<file path="config.mk">
export PLATFORM = ihp-sg13g2
export DESIGN_NAME = sata_identify_generator
export DESIGN_NICKNAME = d
export VERILOG_FILES = /design/src/rtl/sata_identify_generator_pkg.sv /design/src/rtl/sata_identify_generator.sv
export SDC_FILE = /design/constraint.sdc
export NUM_CORES = 1
export LEC_CHECK = 0
export BUFFER_PORTS_ARGS = -buffer_cell sg13g2_buf_2
export CAP_MARGIN = 25
export CORE_MARGIN = 17
export CORE_UTILIZATION = 55
export DETAILED_ROUTE_END_ITERATION = 6
export GPL_ROUTABILITY_DRIVEN = 0
export HOLD_SLACK_MARGIN = 0.08
export PLACE_DENSITY = 0.85
export SLEW_MARGIN = 20
export SYNTH_ARGS = -nofsm -noshare
export SYNTH_HDL_FRONTEND = slang
export SYNTH_SLANG_ARGS = --single-unit
</file>
<file path="constraint.sdc">
create_clock -name clk -period 5.3 [get_ports clk]
set_input_delay 0.795 -clock clk [delete_from_list [all_inputs] [get_ports clk]]
set_output_delay 0.795 -clock clk [all_outputs]
set_load 0.01 [all_outputs]
</file>
<file path="src/rtl/sata_identify_generator_pkg.sv">
// Shared IDENTIFY DEVICE layout: dword offsets, signature, FSM state type and
// content helpers used by the device-side frame generator.
package sata_identify_generator_pkg;

    localparam int IDENTIFY_DWORDS  = 128;

    localparam int WORD0_OFFSET     = 0;
    localparam int CAP49_OFFSET     = 24;
    localparam int LBA28_OFFSET     = 30;
    localparam int SATA_CAP_OFFSET  = 38;
    localparam int CMDSET83_OFFSET  = 41;
    localparam int CMDSET86_OFFSET  = 43;
    localparam int MAX_LBA_OFFSET   = 50;
    localparam int CHECKSUM_OFFSET  = 127;

    localparam logic [7:0]  IDENTIFY_SIG = 8'hA5;
    localparam logic [47:0] LBA28_MAX    = 48'h0000_0FFF_FFFF;

    typedef enum logic [1:0] {
        ST_IDLE  = 2'd0,
        ST_SEND  = 2'd1,
        ST_ABORT = 2'd2
    } id_state_e;

    function automatic logic [7:0] byte_sum(input logic [31:0] d);
        return d[7:0] + d[15:8] + d[23:16] + d[31:24];
    endfunction

    // Word 2N sits in bits 15:0 of dword N, word 2N+1 in bits 31:16.
    function automatic logic [31:0] identify_dword(
        input int          idx,
        input logic [15:0] word0,
        input logic [2:0]  caps,
        input logic [47:0] lba,
        input logic [7:0]  sum
    );
        logic [31:0] d;
        logic [7:0]  cs;
        d  = 32'h0000_0000;
        cs = 8'h00 - (sum + IDENTIFY_SIG);
        case (idx)
            WORD0_OFFSET:       d = {16'h0000, word0};
            CAP49_OFFSET:       d[25] = 1'b1;
            LBA28_OFFSET:       d = (lba > LBA28_MAX) ? 32'h0FFF_FFFF : lba[31:0];
            SATA_CAP_OFFSET:    d[3:1] = caps;
            CMDSET83_OFFSET:    d[26] = 1'b1;
            CMDSET86_OFFSET:    d[26] = 1'b1;
            MAX_LBA_OFFSET:     d = lba[31:0];
            MAX_LBA_OFFSET + 1: d = {16'h0000, lba[47:32]};
            CHECKSUM_OFFSET:    d = {cs, IDENTIFY_SIG, 16'h0000};
            default:            d = 32'h0000_0000;
        endcase
        return d;
    endfunction

endpackage

</file>
<file path="src/rtl/sata_identify_generator.sv">
// Device-side IDENTIFY DEVICE frame source: streams 128 dwords with a
// valid/ready handshake, supports abort, and appends the word-255 checksum.
module sata_identify_generator
    import sata_identify_generator_pkg::*;
#(
    parameter int          FIS_LEN   = IDENTIFY_DWORDS,
    parameter logic [15:0] WORD0_VAL = 16'h0040
) (
    input  logic        clk,
    input  logic        reset,
    input  logic        start,
    input  logic [2:0]  sata_caps,
    input  logic [47:0] max_lba,
    input  logic        abort,
    output logic [31:0] o_dat,
    output logic        o_val,
    output logic        o_eop,
    output logic        o_err,
    input  logic        o_rdy,
    output logic        busy,
    output logic        done
);

    localparam int             IW       = $clog2(FIS_LEN);
    localparam logic [IW-1:0]  LAST_IDX = IW'(FIS_LEN - 1);

    id_state_e     state_q, state_d;
    logic [IW-1:0] idx_q, idx_d;
    logic [7:0]    sum_q, sum_d;
    logic [2:0]    caps_q, caps_d;
    logic [47:0]   lba_q, lba_d;
    logic [31:0]   o_dat_q, o_dat_d;
    logic          o_val_q, o_val_d;
    logic          o_eop_q, o_eop_d;
    logic          o_err_q, o_err_d;
    logic          busy_q, busy_d;
    logic          done_q, done_d;
    logic          xfer_s;

    // Next-state logic; o_dat_d always carries the dword for idx_d so the
    // output beat is registered and holds naturally across stalls.
    always_comb begin
        state_d = state_q;
        idx_d   = idx_q;
        sum_d   = sum_q;
        caps_d  = caps_q;
        lba_d   = lba_q;
        o_dat_d = o_dat_q;
        o_val_d = o_val_q;
        o_eop_d = o_eop_q;
        o_err_d = o_err_q;
        done_d  = 1'b0;
        xfer_s  = o_val_q & o_rdy;
        case (state_q)
            ST_IDLE: begin
                if (start) begin
                    state_d = ST_SEND;
                    caps_d  = sata_caps;
                    lba_d   = max_lba;
                    idx_d   = '0;
                    sum_d   = 8'h00;
                    o_dat_d = identify_dword(WORD0_OFFSET, WORD0_VAL, sata_caps, max_lba, 8'h00);
                    o_val_d = 1'b1;
                    o_eop_d = 1'b0;
                    o_err_d = 1'b0;
                end else begin
                    o_val_d = 1'b0;
                end
            end
            ST_SEND: begin
                // A final-beat transfer wins over a simultaneous abort.
                if (xfer_s && (idx_q == LAST_IDX)) begin
                    state_d = ST_IDLE;
                    o_dat_d = 32'h0000_0000;
                    o_val_d = 1'b0;
                    o_eop_d = 1'b0;
                    o_err_d = 1'b0;
                    done_d  = 1'b1;
                end else if (abort) begin
                    state_d = ST_ABORT;
                    o_dat_d = 32'h0000_0000;
                    o_val_d = 1'b1;
                    o_eop_d = 1'b1;
                    o_err_d = 1'b1;
                end else if (xfer_s) begin
                    if (int'(idx_q) < CHECKSUM_OFFSET) begin
                        sum_d = sum_q + byte_sum(o_dat_q);
                    end else begin
                        sum_d = sum_q;
                    end
                    idx_d   = idx_q + IW'(1);
                    o_dat_d = identify_dword(int'(idx_d), WORD0_VAL, caps_q, lba_q, sum_d);
                    o_eop_d = (idx_d == LAST_IDX);
                end else begin
                    idx_d = idx_q;
                end
            end
            ST_ABORT: begin
                if (o_rdy) begin
                    state_d = ST_IDLE;
                    o_dat_d = 32'h0000_0000;
                    o_val_d = 1'b0;
                    o_eop_d = 1'b0;
                    o_err_d = 1'b0;
                    done_d  = 1'b1;
                end else begin
                    o_val_d = 1'b1;
                end
            end
            default: begin
                state_d = ST_IDLE;
                o_val_d = 1'b0;
                o_eop_d = 1'b0;
                o_err_d = 1'b0;
            end
        endcase
        busy_d = (state_d != ST_IDLE);
    end

    // State and output registers.
    always_ff @(posedge clk or negedge reset) begin
        if (!reset) begin
            state_q <= ST_IDLE;
            idx_q   <= '0;
            sum_q   <= 8'h00;
            caps_q  <= 3'b000;
            lba_q   <= 48'h0000_0000_0000;
            o_dat_q <= 32'h0000_0000;
            o_val_q <= 1'b0;
            o_eop_q <= 1'b0;
            o_err_q <= 1'b0;
            busy_q  <= 1'b0;
            done_q  <= 1'b0;
        end else begin
            state_q <= state_d;
            idx_q   <= idx_d;
            sum_q   <= sum_d;
            caps_q  <= caps_d;
            lba_q   <= lba_d;
            o_dat_q <= o_dat_d;
            o_val_q <= o_val_d;
            o_eop_q <= o_eop_d;
            o_err_q <= o_err_d;
            busy_q  <= busy_d;
            done_q  <= done_d;
        end
    end

    assign o_dat = o_dat_q;
    assign o_val = o_val_q;
    assign o_eop = o_eop_q;
    assign o_err = o_err_q;
    assign busy  = busy_q;
    assign done  = done_q;

endmodule

</file>
=== Yosys cells after proc, flatten, opt, wreduce, memory -nomap -nowiden ===
Cells that the tools add are included.

* Add/sub/neg operators: 7
* $lt $le $gt $ge: 2
* Equal/unequal tests: 18
* Mux-type cells: 48
* Bitwise operators: 1
* Reductions and logical operators: 12

{| class="wikitable"
|+ Operators with widths
! operator !! number
|-
| 32-bit two-way mux || 6
|-
| 21-bit case mux with 5 select lines || 1
|-
| 32-bit case mux with 3 select lines || 1
|-
| 8-bit two-way mux || 9
|-
| 48-bit by 28-bit greater-than comparator with 1-bit output, second input constant || 1
|-
| 7-bit by 6-bit == test with 1-bit output, second input constant || 5
|-
| 8-bit adder || 4
|-
| 7-bit two-way mux || 4
|-
| 8-bit case mux with 2 select lines || 1
|-
| 5-bit case mux with 3 select lines || 1
|-
| 7-bit by 5-bit == test with 1-bit output, second input constant || 2
|-
| 7-bit == test, second input constant || 2
|-
| 7-bit case mux with 2 select lines || 1
|-
| 1-bit case mux with 3 select lines || 4
|-
| 3-bit case mux with 4 select lines || 1
|-
| 1-bit two-way mux || 11
|-
| 2-bit inequality test, second input constant || 5
|-
| 8-bit adder, second input constant || 1
|-
| 2-bit two-way mux || 4
|-
| 1-bit case mux with 4 select lines || 2
|-
| 1-bit by 8-bit subtractor with 8-bit output, first input constant || 1
|-
| 7-bit by 1-bit adder with 7-bit output, second input constant || 1
|-
| 7-bit logical NOT || 1
|-
| 7-bit less-than comparator, second input constant || 1
|-
| 16 further kinds || 18
|}

* Register bits after elaboration: 105
* Input port bits: 56
* Output and inout bits: 37
* Logic and storage cells: 99

=== Depth between registers and ports, before layout ===
Gate-level depths: netlist of the first run.

* Depth after elaboration: 16
* Depth in mapped cells: 16
* Depth with buffers taken out: 12

=== Worst setup path after synthesis of the first run ===
No wires, ideal clock.

* Path type: input to register
* Start: in o_rdy
* End: reg sum_q[0]
* Library setup time: 128 ps
* Data arrival time: 2213 ps
* Data required time: 5172 ps
* Path slack: 2959 ps
* Stages: 16
* Path buffers: 5
* Cell sequence: buf_1 -> inv_1 -> nor2_1 -> nor3_1 -> a21oi_1 -> and2_1 -> a21o_1 -> buf_1 -> nand2_1 -> buf_1 -> nand2_1 -> o21ai_1 -> buf_1 -> buf_1 -> o21ai_1 -> o21ai_1

* Word-level cells in the longest chain between the ends: 4
* Elaborated cells between the ends (all ways): 5
* Those cells by class: eq/ne: 2; bitwise: 1; reduce/logical: 2

{| class="wikitable"
|+ RTL lines
! what !! line !! source
|-
| start, declared || sata_identify_generator.sv:19 || <nowiki>input logic o_rdy,</nowiki>
|-
| 1-bit AND (*) || sata_identify_generator.sv:53 || <nowiki>xfer_s = o_val_q & o_rdy;</nowiki>
|-
| 1-bit logical AND || sata_identify_generator.sv:72 || <nowiki>if (xfer_s && (idx_q == LAST_IDX)) begin</nowiki>
|-
| 2-bit inequality test (no line) || -- ||
|-
| 5-bit AND reduction (no line) (*) || -- ||
|-
| end signal, assigned || sata_identify_generator.sv:137 || <nowiki>sum_q <= sum_d;</nowiki>
|-
| end, declared || sata_identify_generator.sv:29 || <nowiki>logic [7:0] sum_q, sum_d;</nowiki>
|}

Every way passes the cells marked *; elsewhere a longest branch is shown, timed or not.
A chain may end at the register's enable or synchronous reset.

=== Worst setup path in the final report of the first run ===
* Start: reg o_dat_q[18], in the netlist o_dat[18]
* End: reg o_dat_q[31], in the netlist o_dat[31]

* Word-level cells in the longest chain between the ends: 15

{| class="wikitable"
|+ RTL lines
! what !! line !! source
|-
| start, declared || sata_identify_generator.sv:32 || <nowiki>logic [31:0] o_dat_q, o_dat_d;</nowiki>
|-
| start signal, assigned || sata_identify_generator.sv:140 || <nowiki>o_dat_q <= o_dat_d;</nowiki>
|-
| 8-bit adder (2 in series) || sata_identify_generator_pkg.sv:26 || <nowiki>return d[7:0] + d[15:8] + d[23:16] + d[31:24];</nowiki>
|-
| 8-bit adder || sata_identify_generator.sv:87 || <nowiki>sum_d = sum_q + byte_sum(o_dat_q);</nowiki>
|-
| 8-bit two-way mux || sata_identify_generator.sv:86 || <nowiki>if (int'(idx_q) < CHECKSUM_OFFSET) begin</nowiki>
|-
| 8-bit two-way mux || sata_identify_generator.sv:85 || <nowiki>end else if (xfer_s) begin</nowiki>
|-
| 8-bit two-way mux || sata_identify_generator.sv:79 || <nowiki>end else if (abort) begin</nowiki>
|-
| 8-bit two-way mux || sata_identify_generator.sv:72 ||
|-
| 8-bit two-way mux || sata_identify_generator.sv:54 || <nowiki>case (state_q)</nowiki>
|-
| 8-bit adder || sata_identify_generator_pkg.sv:40 || <nowiki>cs = 8'h00 - (sum + IDENTIFY_SIG);</nowiki>
|-
| 1-bit by 8-bit subtractor with 8-bit output || sata_identify_generator_pkg.sv:40 ||
|-
| 5-bit case mux with 3 select lines || sata_identify_generator_pkg.sv:41 || <nowiki>case (idx)</nowiki>
|-
| 32-bit two-way mux || sata_identify_generator.sv:85 ||
|-
| 32-bit two-way mux || sata_identify_generator.sv:79 ||
|-
| 32-bit two-way mux || sata_identify_generator.sv:72 ||
|-
| 32-bit case mux with 3 select lines || sata_identify_generator.sv:54 ||
|}

Every way passes these cells. The select of a mux whose other input is x is not followed.

==> results of run 1 <==
## critical path, cell delays in order, from the launching register on
cell and delay, ps:
dfrbpq_1 290, xnor2_1 200, xnor2_1 150, nand3_1 220
a221oi_1 210, o21ai_1 120, and2_1 130, a221oi_1 250
a21o_1 170, nand3_1 170, a221oi_1 210, xor2_1 160
o21ai_1 70
## registers in the layout (all words and copies together) (netlist names), 2 cells and up
register	cells
lba_q	48
caps_q	3
idx_q	7
state_q	2
sum_q	8
o_dat	32
## layout make-up
cell class	instances	area [um^2]	area share [%]
clock buffer	17	749	5.92
sequential	105	5140	40.6
multi-input combinational	512	5490	43.4
inverter	16	87.1	0.688
clock inverter	7	38.1	0.301
timing repair buffer	136	1150	9.11
## metrics by stage
step	util [%]	cell area [um^2]	instances	power, mW	hold WS [ps]
2_1_floorplan	-	11200	686	2.45	280
3_3_place_gp	59.8	11900	769	2.68	298
3_5_place_dp	59.8	11900	769	2.74	300
4_1_cts	63.7	12700	793	3.43	313
5_1_grt	63.7	12700	793	3.59	323
6_report	63.7	12700	793	3.43	307
## cell families (layout without fill, tap and decap cells)
| kind of cell | count (synthesis) | count (layout) | synth area share, % |
|---|---|---|---|
| AND/OR/NAND/NOR | 236 | 236 | 18.4 |
| flip-flops | 105 | 105 | 45.9 |
| AO/OA/AOI/OAI | 183 | 183 | 16.8 |
| multiplexers | 52 | 52 | 8.42 |
| buffers and inverters | 69 | 176 | 5.13 |
| XOR/XNOR | 41 | 41 | 5.31 |
## where the power goes
part	total, mW	switching (mW)	internal (mW)
combinational	1.10	0.600	0.501
sequential	1.65	0.182	1.47
clock	0.676	0.220	0.455
## synthesized netlist by cell type
cell type	instances
nand2_1	68
nand3b_1	1
nor4_1	6
a21oi_1	50
and3_1	11
inv_1	16
dfrbpq_1	105
or2_2	2
buf_1	39
xor2_1	9
nor3_1	13
xnor2_1	32
and4_1	3
or2_1	19
nor2_1	40
nand3_1	28
nand4_1	7
or4_1	2
a21o_1	26
and2_1	15
buf_8	5
buf_2	8
a22oi_1	20
a221oi_1	18
or4_2	1
nand2b_1	6
mux2_1	52
or3_1	3
o21ai_1	69
nor2b_1	11
buf_4	1
## worst max-delay path by stage
stage	from	end	slack [ps]
after floorplan	o_rdy	sum_q[0]	2960
after global placement	start	lba_q[22]	2910
after detailed placement	abort	o_dat[19]	2770
after CTS	o_dat[18]	o_dat[31]	2840
after global routing	o_dat[18]	o_dat[31]	2620
final	o_dat[18]	o_dat[31]	2810
## per-layer routing
metal	vias to the layer above	wire, um	track usage [%]
Metal5	-	37	0.0681
Metal4	2	1350	0.0867
Metal3	223	9490	14.5
Metal2	2573	12600	27.1
Metal1	2726	-	-
==> impl_results.md, run 1 <==
- Status: finished with violations
- Failing checks: max-fanout violations
- Pin count of the biggest net entering global routing: 17
- Tcrit/Tclk final: 46.9%
- HPWL Detailed: 19.0 mm
- Min-Delay Path Depth: 2
- Vias in the first global route: 5325
- Clock Latency Late Sink: 300 ps
- Maxcap violations: 0
- Setup tns final: 0 ps
- Hold_buf cts: 0
- Flop2flop setup slack: 2810 ps
- Max-fanout violation count: 1
- Worst Hold Class: register to register
- CTS root buf: buf_8
- Port Buffers: 92
- Post-CTS Resized: 0
- Critical Path RT: 5470 ps
- CTS tree: built
- Leakage: 536 nW
- Worst VDD drop: 2660 uV
- CP Data Arrival Time: 2660 ps
- Synth warn: 1
- Cells after synthesis: 686
- Final setup violation count: 0
- Commonest cells after routing, fill and taps aside: dfrbpq_1 (105), buf_2 (92), o21ai_1 (69), nand2_1 (68), mux2_1 (52)
- # IOs: 93
- Post-layout min period: 2490 ps
- Commonest non-fill, non-tap cell in the layout: dfrbpq_1
- Residual DRC: 0
- Die Area: 31200 um^2
- GRT Total Usage: 10.1%
- Die Span X: 177 um
- FF-to-FF End: o_dat[31]
- Fillers: 958
- Worst Skew: 5.06 ps
- Syn avg cell area: 16.3 um^2
- Nets: 844
- Seq/Total Area, Yosys: 45.9%
- FF-to-FF path depth: 12
- H-Tree Depth: 4
- CTS clk-pin slew, worst paths: 30 ps
- Pwr/cell area: 271 nW/um^2
- Detail Route Antenna Nets: 0
- Worst slew pin tran: 391 ps
- TritonCTS Buffers: 17
- Global-route wire length before repair: 36.2 mm
- Post-synthesis cell area: 11200 um^2
- 1st-pass router iterations: 5
- Routed vias: 5524
- Tap Cells: 0
- Critical path type: register to register
- Initial DRC Count: 430
- Final Hold Vio Count: 0
- Distinct cells, synth: 31
- Share of cells above drive strength 1: 14.1%
- Startpoint types: register
- Ant diodes: 0
- Crit end category: register
- Hold Startpoint: o_err
- WL/cell: 29.6 um
- Pre-CTS WS: 2770 ps
- Initial antenna violation count: 0
- Grt total ovfl: 0
- Syn Nets: 742
- RSZ-0062 raised after global routing: false
- Initial Util: 56.4%
- CTS Sinks: 105
- #FFs+latches synth: 105
- Core Rows: 37
- Synth area leaders: dfrbpq_1 (46%), mux2_1 (8.4%), o21ai_1 (5.6%)
- PnR worst setup slack: 2810 ps
- # Post-CTS Setup Buffers: 0
- Slew Limit Fails: 0
- RR Startpoint: o_dat[18]
- CTS max path bufs: 2
- Post-synth top area share: 45.9%
- Final wirelength: 23.5 mm
- Rel. slew slack: 84.4%
- Post-DR vias/cell: 6.97
- Post-synth top area cell: dfrbpq_1
- Die height: 177 um
- Hold Crit Endpoint: o_err
- Peak Freq: 402 MHz
- Core area: 19900 um^2
- Synth-to-Final Area Change: 13.0%
- Critical Path Fanout Max: 7
No activity file was read; power rests on OpenSTA's default activity.
==> run 2, diff against run 1 <==
--- a/config.mk
+++ b/config.mk
@@ -5,6 +5,7 @@
 export SDC_FILE = /design/constraint.sdc
 export NUM_CORES = 1
 export LEC_CHECK = 0
+export ABC_AREA = 1
 export BUFFER_PORTS_ARGS = -buffer_cell sg13g2_buf_2
 export CAP_MARGIN = 25
 export CORE_MARGIN = 17
@@ -12,7 +13,7 @@
 export DETAILED_ROUTE_END_ITERATION = 6
 export GPL_ROUTABILITY_DRIVEN = 0
 export HOLD_SLACK_MARGIN = 0.08
-export PLACE_DENSITY = 0.85
+export PLACE_DENSITY = 0.86
 export SLEW_MARGIN = 20
 export SYNTH_ARGS = -nofsm -noshare
 export SYNTH_HDL_FRONTEND = slang
==> constraint.sdc (replaced) <==
create_clock -name clk -period 2.33 [get_ports clk]
set_input_delay 0.3495 -clock clk [delete_from_list [all_inputs] [get_ports clk]]
set_output_delay 0.3495 -clock clk [all_outputs]
set_load 0.01 [all_outputs]
==> run 2 against run 1 <==
Highest routed layer is now Metal4. Combinational power rose to 2.6 times the previous value. Critical endpoint unchanged. Clock power increased by 43%. Synthesized cell count decreased by 5.2%. Setup slack worse by 2800 ps. Total power increased by 120%. Count of clock-buffer cells in the layout is the same. Worst hold slack worse by 110 ps. Largest power group unchanged. The run ends with max-fanout violations, negative setup slack unresolved. Sequential power increased by 130%. Via count down 5.5%. Maximum frequency is 5.2% higher.
==> impl_results.md, run 2 <==
- Rel. slew slack: 80.8% (-3.6 points)
- Share of cells above drive strength 1: 21.6% (+7.5 points)
- RSZ-0062 raised after global routing: true
- HPWL Detailed: 18.1 mm (-4.9%)
- Post-synth top area share: 49.3% (+3.4 points)
- Post-synthesis cell area: 10400 um^2 (-6.8%)
- Crit-path leading delay family: XOR/XNOR gates
- Startpoint types: register
- Pin count of the biggest net entering global routing: 17 (unchanged)
- Critical path cell sequence: inv_1, nand2b_1, a21oi_1, nand2b_2, xnor2_1, buf_1, a21oi_1, xor2_1, xnor2_1, xnor2_1, xor2_1, a21oi_2, nand2_2, nand3_1, nand2b_1, nand3_1, nand2_2, nand2_2, nand2_2
- Routed vias: 5220 (-5.5%)
- WL/cell: 27.7 um (-6.3%)
- Core Rows: 35 (-5.4%)
- H-Tree Depth: 4 (unchanged)
- Global-route wire length before repair: 33.9 mm (-6.2%)
- Status: finished with violations
- Reg power frac: 49.6% (+1.4 points)
- Worst slew pin tran: 482 ps (+90.5 ps)
- CTS Sinks: 105 (unchanged)
- Peak Freq: 423 MHz (+5.2%)
- Critical Path RT: 2560 ps (-2910 ps)
- # IOs: 93 (unchanged)
- Most frequent cell after synthesis: dfrbpq_1
- Tcrit/Tclk final: 102% (+55 points)
- GRT Total Usage: 10.2% (+0.089 points)
- Final wirelength: 22.7 mm (-3.4%)
- #FFs+latches synth: 105 (unchanged)
- Critical Path Fanout Max: 4 (-3)
- Residual DRC: 0 (unchanged)
- Finished Cell Area: 12200 um^2 (-3.8%)
- Slowest CP cell: dfrbpq_1
- Final hold slack: 201 ps (-107 ps)
- Max reg flops: 48 (unchanged)
- Pre-CTS WS: -9.49 ps (-2780 ps)
- CTS max path bufs: 2 (unchanged)
- Worst Hold Class: input port to register
- Synth area leaders: dfrbpq_1 (49%), mux2_1 (8.9%), nand2_1 (7.0%)
- Biggest register: lba_q
- Die height: 172 um (-2.8%)
- Psw: 2.36 mW (+140%)
- CP Data Arrival Time: 2590 ps (-70 ps)
- Distinct cells, synth: 30 (-3.2%)
- Grt total ovfl: 0 (unchanged)
- CTS root buf: buf_4
- Core area: 18200 um^2 (-8.6%)
- Fillers: 886 (-7.5%)
- Initial antenna violation count: 0 (unchanged)
- Final std cells w/o fill: 818 (+3.2%)
- Post-synth top area cell: dfrbpq_1
- Placed Area: 11500 um^2 (-3.5%)
- WP buf/inv: 2 (+2)
- Tap Cells: 0 (unchanged)
- Gate power share: 37.5% (+5.4 points)
- Initial DRC Count: 358 (-17%)
- Initial Util: 57.5% (+1.1 points)
- Pwr/cell area: 620 nW/um^2 (+130%)
- Worst VDD drop: 9760 uV (+270%)
- Seq/Total Area, Yosys: 49.3% (+3.4 points)
- Vias in the first global route: 5029 (-5.6%)
- CTS clk-pin slew, worst paths: 40 ps (about the same)
- Commonest cells after routing, fill and taps aside: dfrbpq_1 (97), buf_2 (95), nand2_1 (90), inv_1 (70), buf_1 (68)
- PnR worst setup slack: -35.0 ps (-2850 ps)
- Die Span X: 172 um (-2.8%)
- Worst Skew: 5.20 ps (+0.140 ps)
- Crit end category: register
- Critical path type: register to register
- Syn avg cell area: 16.1 um^2 (-1.7%)
- Max-fanout violation count: 1 (unchanged)
- Overall Power: 7.55 mW (+120%)
- 1st-pass router iterations: 4 (-1)
- Slew Limit Fails: 0 (unchanged)
- Syn Nets: 706 (-4.9%)
- Synth Flop Type: dfrbpq_1
- Synth warn: 1 (unchanged)
- Pint: 5.19 mW (+110%)
- Nets: 869 (+3.0%)
- Clock Power Share: 12.9% (-6.8 points)
- Failing checks: max-fanout violations, negative setup slack
- Post-layout min period: 2370 ps (-123 ps)
- Post-Place Cells: 770 (+0.13%)
- Final Hold Vio Count: 0 (unchanged)
- Setup tns final: -35.0 ps (-35.0 ps)
- Post-layout util: 67.0% (+3.3 points)
- Maxcap violations: 0 (unchanged)
- Commonest non-fill, non-tap cell in the layout: dfrbpq_1
- Cells after synthesis: 650 (-5.2%)
- Clock Latency Late Sink: 340 ps (+40 ps)
- Synth top cells by count: dfrbpq_1 (105), nand2_1 (101), inv_1 (65), mux2_1 (51), o21ai_1 (50)
- Synth-to-Final Area Change: 16.6%
- TritonCTS Buffers: 17 (unchanged)
- CTS tree: built
- Cell mode on critical path: nand2_2
- Post-DR vias/cell: 6.38 (-8.4%)
- Final setup violation count: 1 (+1)
- Detail Route Antenna Nets: 0 (unchanged)
- Leakage: 451 nW (-16%)
- Ant diodes: 0 (unchanged)
- Max incr delay on CP: 220 ps (-70 ps)
- Port Buffers: 92 (unchanged)
- Switching Fraction: 31.2% (+2.0 points)
- Die Area: 29500 um^2 (-5.5%)
==> run 2: logic make-up (layout without fill, tap and decap cells) <==
family          Yosys count  after routing  share of synthesized area [%]
compound gates          108            108                           10.0
xor+xnor                 44             44                           6.12
mux                      51             51                           8.86
flops                   105            105                           49.3
simple gates            252            252                           20.4
buf+inv                  90            258                           5.33
==> run 2: path summary, 6_finish.rpt <==
check,startpoint,cells past startpoint,to,slack (ps)
setup / recovery,o_dat[4],19,o_dat[31],-40
min in group asynchronous,reset,1,o_dat[5],240
max in group asynchronous,reset,4,done,1380
hold / removal,max_lba[42],2,lba_q[42],200
setup reg to reg,o_dat[4],19,o_dat[31],-40
hold reg to reg,o_eop,2,o_eop,290
==> run 2: metal layers <==
layer / share of wire (%) / wire, um / global-route usage, % / vias to the layer above
Metal3: 41 / 9230 / 14.8 / 306
Metal2: 51 / 11700 / 26.7 / 2346
Metal4: 7.9 / 1800 / 0.569 / 0
Metal5: 0 / 0 / 0 / -
Metal1: - / - / - / 2568
==> run 2: power by group through the flow <==
stage / registers [mW] / clock network [mW] / logic, mW
after floorplan: 3.64 / 0 / 1.94
after global placement: 3.74 / 0 / 2.44
after detailed placement: 3.77 / 0 / 2.56
after CTS: 3.74 / 0.979 / 2.59
after global routing: 3.81 / 1.05 / 3.06
final: 3.75 / 0.970 / 2.83
==> run 2: cell type report <==
cell class / count / area [um^2] / share of cell area [%]
flip-flops and latches: 105 / 5160 / 42.4
inverters: 70 / 397 / 3.26
clock inverters: 7 / 38.1 / 0.313
clock buffers: 17 / 392 / 3.22
repair buffers: 164 / 1370 / 11.3
multi-input cells: 455 / 4820 / 39.6
==> run 2: timing repair <==
| action | 4_1_cts | 5_1_grt |
|---|---|---|
| setup buffers | 3 | 22 |
| pin swaps | 2 | 14 |
| resized for setup | 1 | 30 |
| hold buffers | 0 | 0 |
| endpoints found under the setup margin | 1 | 24 |
==> run 2: worst reg2reg max path, stage delays in order, from the launching register on <==
cell      delay, ps
dfrbpq_1        220
inv_1            60
nand2b_1         60
a21oi_1          70
nand2b_2        140
xnor2_1         140
buf_1           100
a21oi_1         130
xor2_1          200
xnor2_1         160
xnor2_1         160
xor2_1          190
a21oi_2         130
nand2_2          60
nand3_1         110
nand2b_1        120
nand3_1          60
nand2_2          50
nand2_2          30
nand2_2          40
==> run 3, diff against run 2 <==
--- a/config.mk
+++ b/config.mk
@@ -9,11 +9,11 @@
 export BUFFER_PORTS_ARGS = -buffer_cell sg13g2_buf_2
 export CAP_MARGIN = 25
 export CORE_MARGIN = 17
-export CORE_UTILIZATION = 55
+export CORE_UTILIZATION = 35
 export DETAILED_ROUTE_END_ITERATION = 6
 export GPL_ROUTABILITY_DRIVEN = 0
 export HOLD_SLACK_MARGIN = 0.08
-export PLACE_DENSITY = 0.86
+export PLACE_DENSITY = 0.61
 export SLEW_MARGIN = 20
 export SYNTH_ARGS = -nofsm -noshare
 export SYNTH_HDL_FRONTEND = slang
==> run 3 against run 2 <==
The flow finishes with violations (max-fanout violations). Clock skew is 5.0 ps higher. Final area is 3.5% higher. Sequential share of layout area is 1.5 points lower. Register-to-register slack better by 120 ps. Worst hold slack better by 36 ps. Via count is 7.7% lower. Global-route usage is 2.9 points lower. Combinational power is 2% lower. Count of clock-buffer cells in the layout stayed put. Sequential power hardly changed. Clock power is 62% higher. Largest cell class unchanged.
==> impl_results.md, run 3 (synthesis results as in run 2) <==
- Status: finished with violations
- Failing checks: max-fanout violations
- Peak Freq: 445 MHz (+5.1%)
- Grt total ovfl: 0 (unchanged)
- Core area: 29300 um^2 (+61%)
- Tap Cells: 0 (unchanged)
- FF-to-FF End: o_dat[31]
- Startpoint types: register
- Initial Util: 35.6% (-22 points)
- # IOs: 93 (unchanged)
- Pin count of the biggest net entering global routing: 17 (unchanged)
- Die Area: 42700 um^2 (+45%)
- H-Tree Depth: 4 (unchanged)
- Vias in the first global route: 4987 (-0.84%)
- Initial DRC Count: 227 (-37%)
- Leakage: 1120 nW (+150%)
- Commonest non-fill, non-tap cell in the layout: buf_2
- Die height: 207 um (+20%)
- WL/cell: 27.7 um (-0.14%)
- TritonCTS Buffers: 17 (unchanged)
- Max-fanout violation count: 1 (unchanged)
- Max reg flops: 48 (unchanged)
- CTS root buf: buf_8
- Share of cells above drive strength 1: 21.2% (-0.43 points)
- Pre-CTS WS: 18.5 ps (+28.0 ps)
- Slew Limit Fails: 0 (unchanged)
- Initial antenna violation count: 0 (unchanged)
- CTS Sinks: 105 (unchanged)
- Post-Place Cells: 784 (+1.8%)
- Post-layout min period: 2250 ps (-116 ps)
- Residual DRC: 0 (unchanged)
- FF-to-FF path depth: 24 (+5)
- CTS clk-pin slew, worst paths: 30 ps (about the same)
- Die Span X: 207 um (+20%)
- Worst VDD drop: 7840 uV (-20%)
- Worst slew pin tran: 392 ps (-90.2 ps)
- CP Data Arrival Time: 2440 ps (-150 ps)
- Critical path type: register to register
- Critical Path Fanout Max: 4 (unchanged)
- PnR worst setup slack: 80.7 ps (+116 ps)
- Routed vias: 4819 (-7.7%)
- CTS tree: built
- Nets: 876 (+0.81%)
- Worst Skew: 10.2 ps (+5.00 ps)
- RR Startpoint: o_dat[2]
- Final wirelength: 22.9 mm (+0.72%)
- RSZ-0062 raised after global routing: true
- Global-route wire length before repair: 34.5 mm (+1.7%)
- Final Hold Vio Count: 0 (unchanged)
- Flop2flop setup slack: 80 ps (+120 ps)
- Overall Power: 8.08 mW (+7.1%)
- Fillers: 1800 (+100%)
- Maxcap violations: 0 (unchanged)
- Synth-to-Final Area Change: 20.6%
- GRT Total Usage: 7.30% (-2.9 points)
- Post-DR vias/cell: 5.84 (-8.5%)
- Worst Hold Class: input port to register
- Commonest cells after routing, fill and taps aside: buf_2 (102), dfrbpq_1 (101), nand2_1 (97), inv_1 (71), buf_1 (65)
- Critical Path Source: o_dat[2]
- Core Rows: 45 (+29%)
- HPWL Detailed: 18.9 mm (+4.6%)
- Detail Route Antenna Nets: 0 (unchanged)
- Tcrit/Tclk final: 96.5% (-5.0 points)
- Hold_buf cts: 0 (unchanged)
- Critical Path RT: 2520 ps (-40 ps)
- Final std cells w/o fill: 825 (+0.86%)
- Port Buffers: 92 (unchanged)
- Ant diodes: 0 (unchanged)
- Clock Latency Late Sink: 310 ps (-30 ps)
- Final hold slack: 236 ps (+35.7 ps)
- CTS max path bufs: 2 (unchanged)
- Final setup violation count: 0 (-1)
- Pwr/cell area: 641 nW/um^2 (+3.5%)
- Biggest register: lba_q
- Crit path to: o_dat[31]
- Crit end category: register
- 1st-pass router iterations: 4 (unchanged)
- Rel. slew slack: 84.4% (+3.6 points)
==> run 3: cell count changes in the layout (fill, tap and decap cells not counted), sizes merged <==
| cell | change |
|---|---|
| buf | +7 |
==> run 3: report_power, final <==
group	internal (mW)	total (mW)	switching, mW
Clock	1.04	1.57	0.533
Sequential	3.39	3.74	0.356
Combinational	1.32	2.77	1.45
Total	5.74	8.08	2.34
==> run 3: layout make-up <==
class	instances	area (um^2)	share of cell area, %
clock buffers	17	749	5.95
clock inverters	7	38.1	0.302
inverters	70	396	3.14
multi-input cells	455	4790	38.0
flip-flops and latches	105	5150	40.9
repair buffers	171	1470	11.7
==> run 3: worst max-delay path, cell delays in order, from the launching register on <==
cell and delay, ps:
dfrbpq_2 220, inv_4 40, nand2_2 30, nand3_1 90, buf_1 100, nand2_2 50, xnor2_1 110, xnor2_1 140
xor2_1 200, xor2_1 190, nand2_2 70, nand2_2 40, nand2_2 60, nand2_2 50, nor2_2 30, nand3b_1 100
o21ai_1 100, nand2_2 100, nand2_2 50, nand3_1 90, nand2b_1 100, nand3_1 60, nand2_2 50, nand2_2 30
nand2_2 40
==> run 3: timing repair <==
action	in CTS	in global routing
setup buffers	2	15
endpoints found under the setup margin	1	15
pin swaps	2	15
gates resized for setup	0	21
endpoints found under the hold margin	0	0
==> run 3: how the worst min path moves through the flow <==
stage | slack, ps | to | from | cells after the start
after floorplan | 280 | o_dat[16] | lba_q[16] | 2
after global placement | 280 | o_eop | o_eop | 2
after CTS | 200 | lba_q[36] | max_lba[36] | 2
final | 240 | lba_q[28] | max_lba[28] | 2
after global routing | 200 | lba_q[22] | max_lba[22] | 2
after detailed placement | 290 | o_eop | o_eop | 2
==> run 3: routing by layer <==
metal,global-route usage [%],up-vias,share of wire [%],wire [um]
Metal2,17.5,2156,52,11900
Metal4,0.0934,0,2.9,671
Metal3,12.2,77,45,10200
Metal1,-,2586,-,-
Metal5,0,-,0,0
==> run 3: metrics by stage <==
stage          util, %  instance area (um^2)  TNS [ps]
6_report          43.0                 12600         0
5_1_grt           43.0                 12600      -376
4_1_cts           42.4                 12400         0
3_5_place_dp      39.6                 11600         0
3_3_place_gp      39.6                 11600         0
2_1_floorplan        -                 10400         0
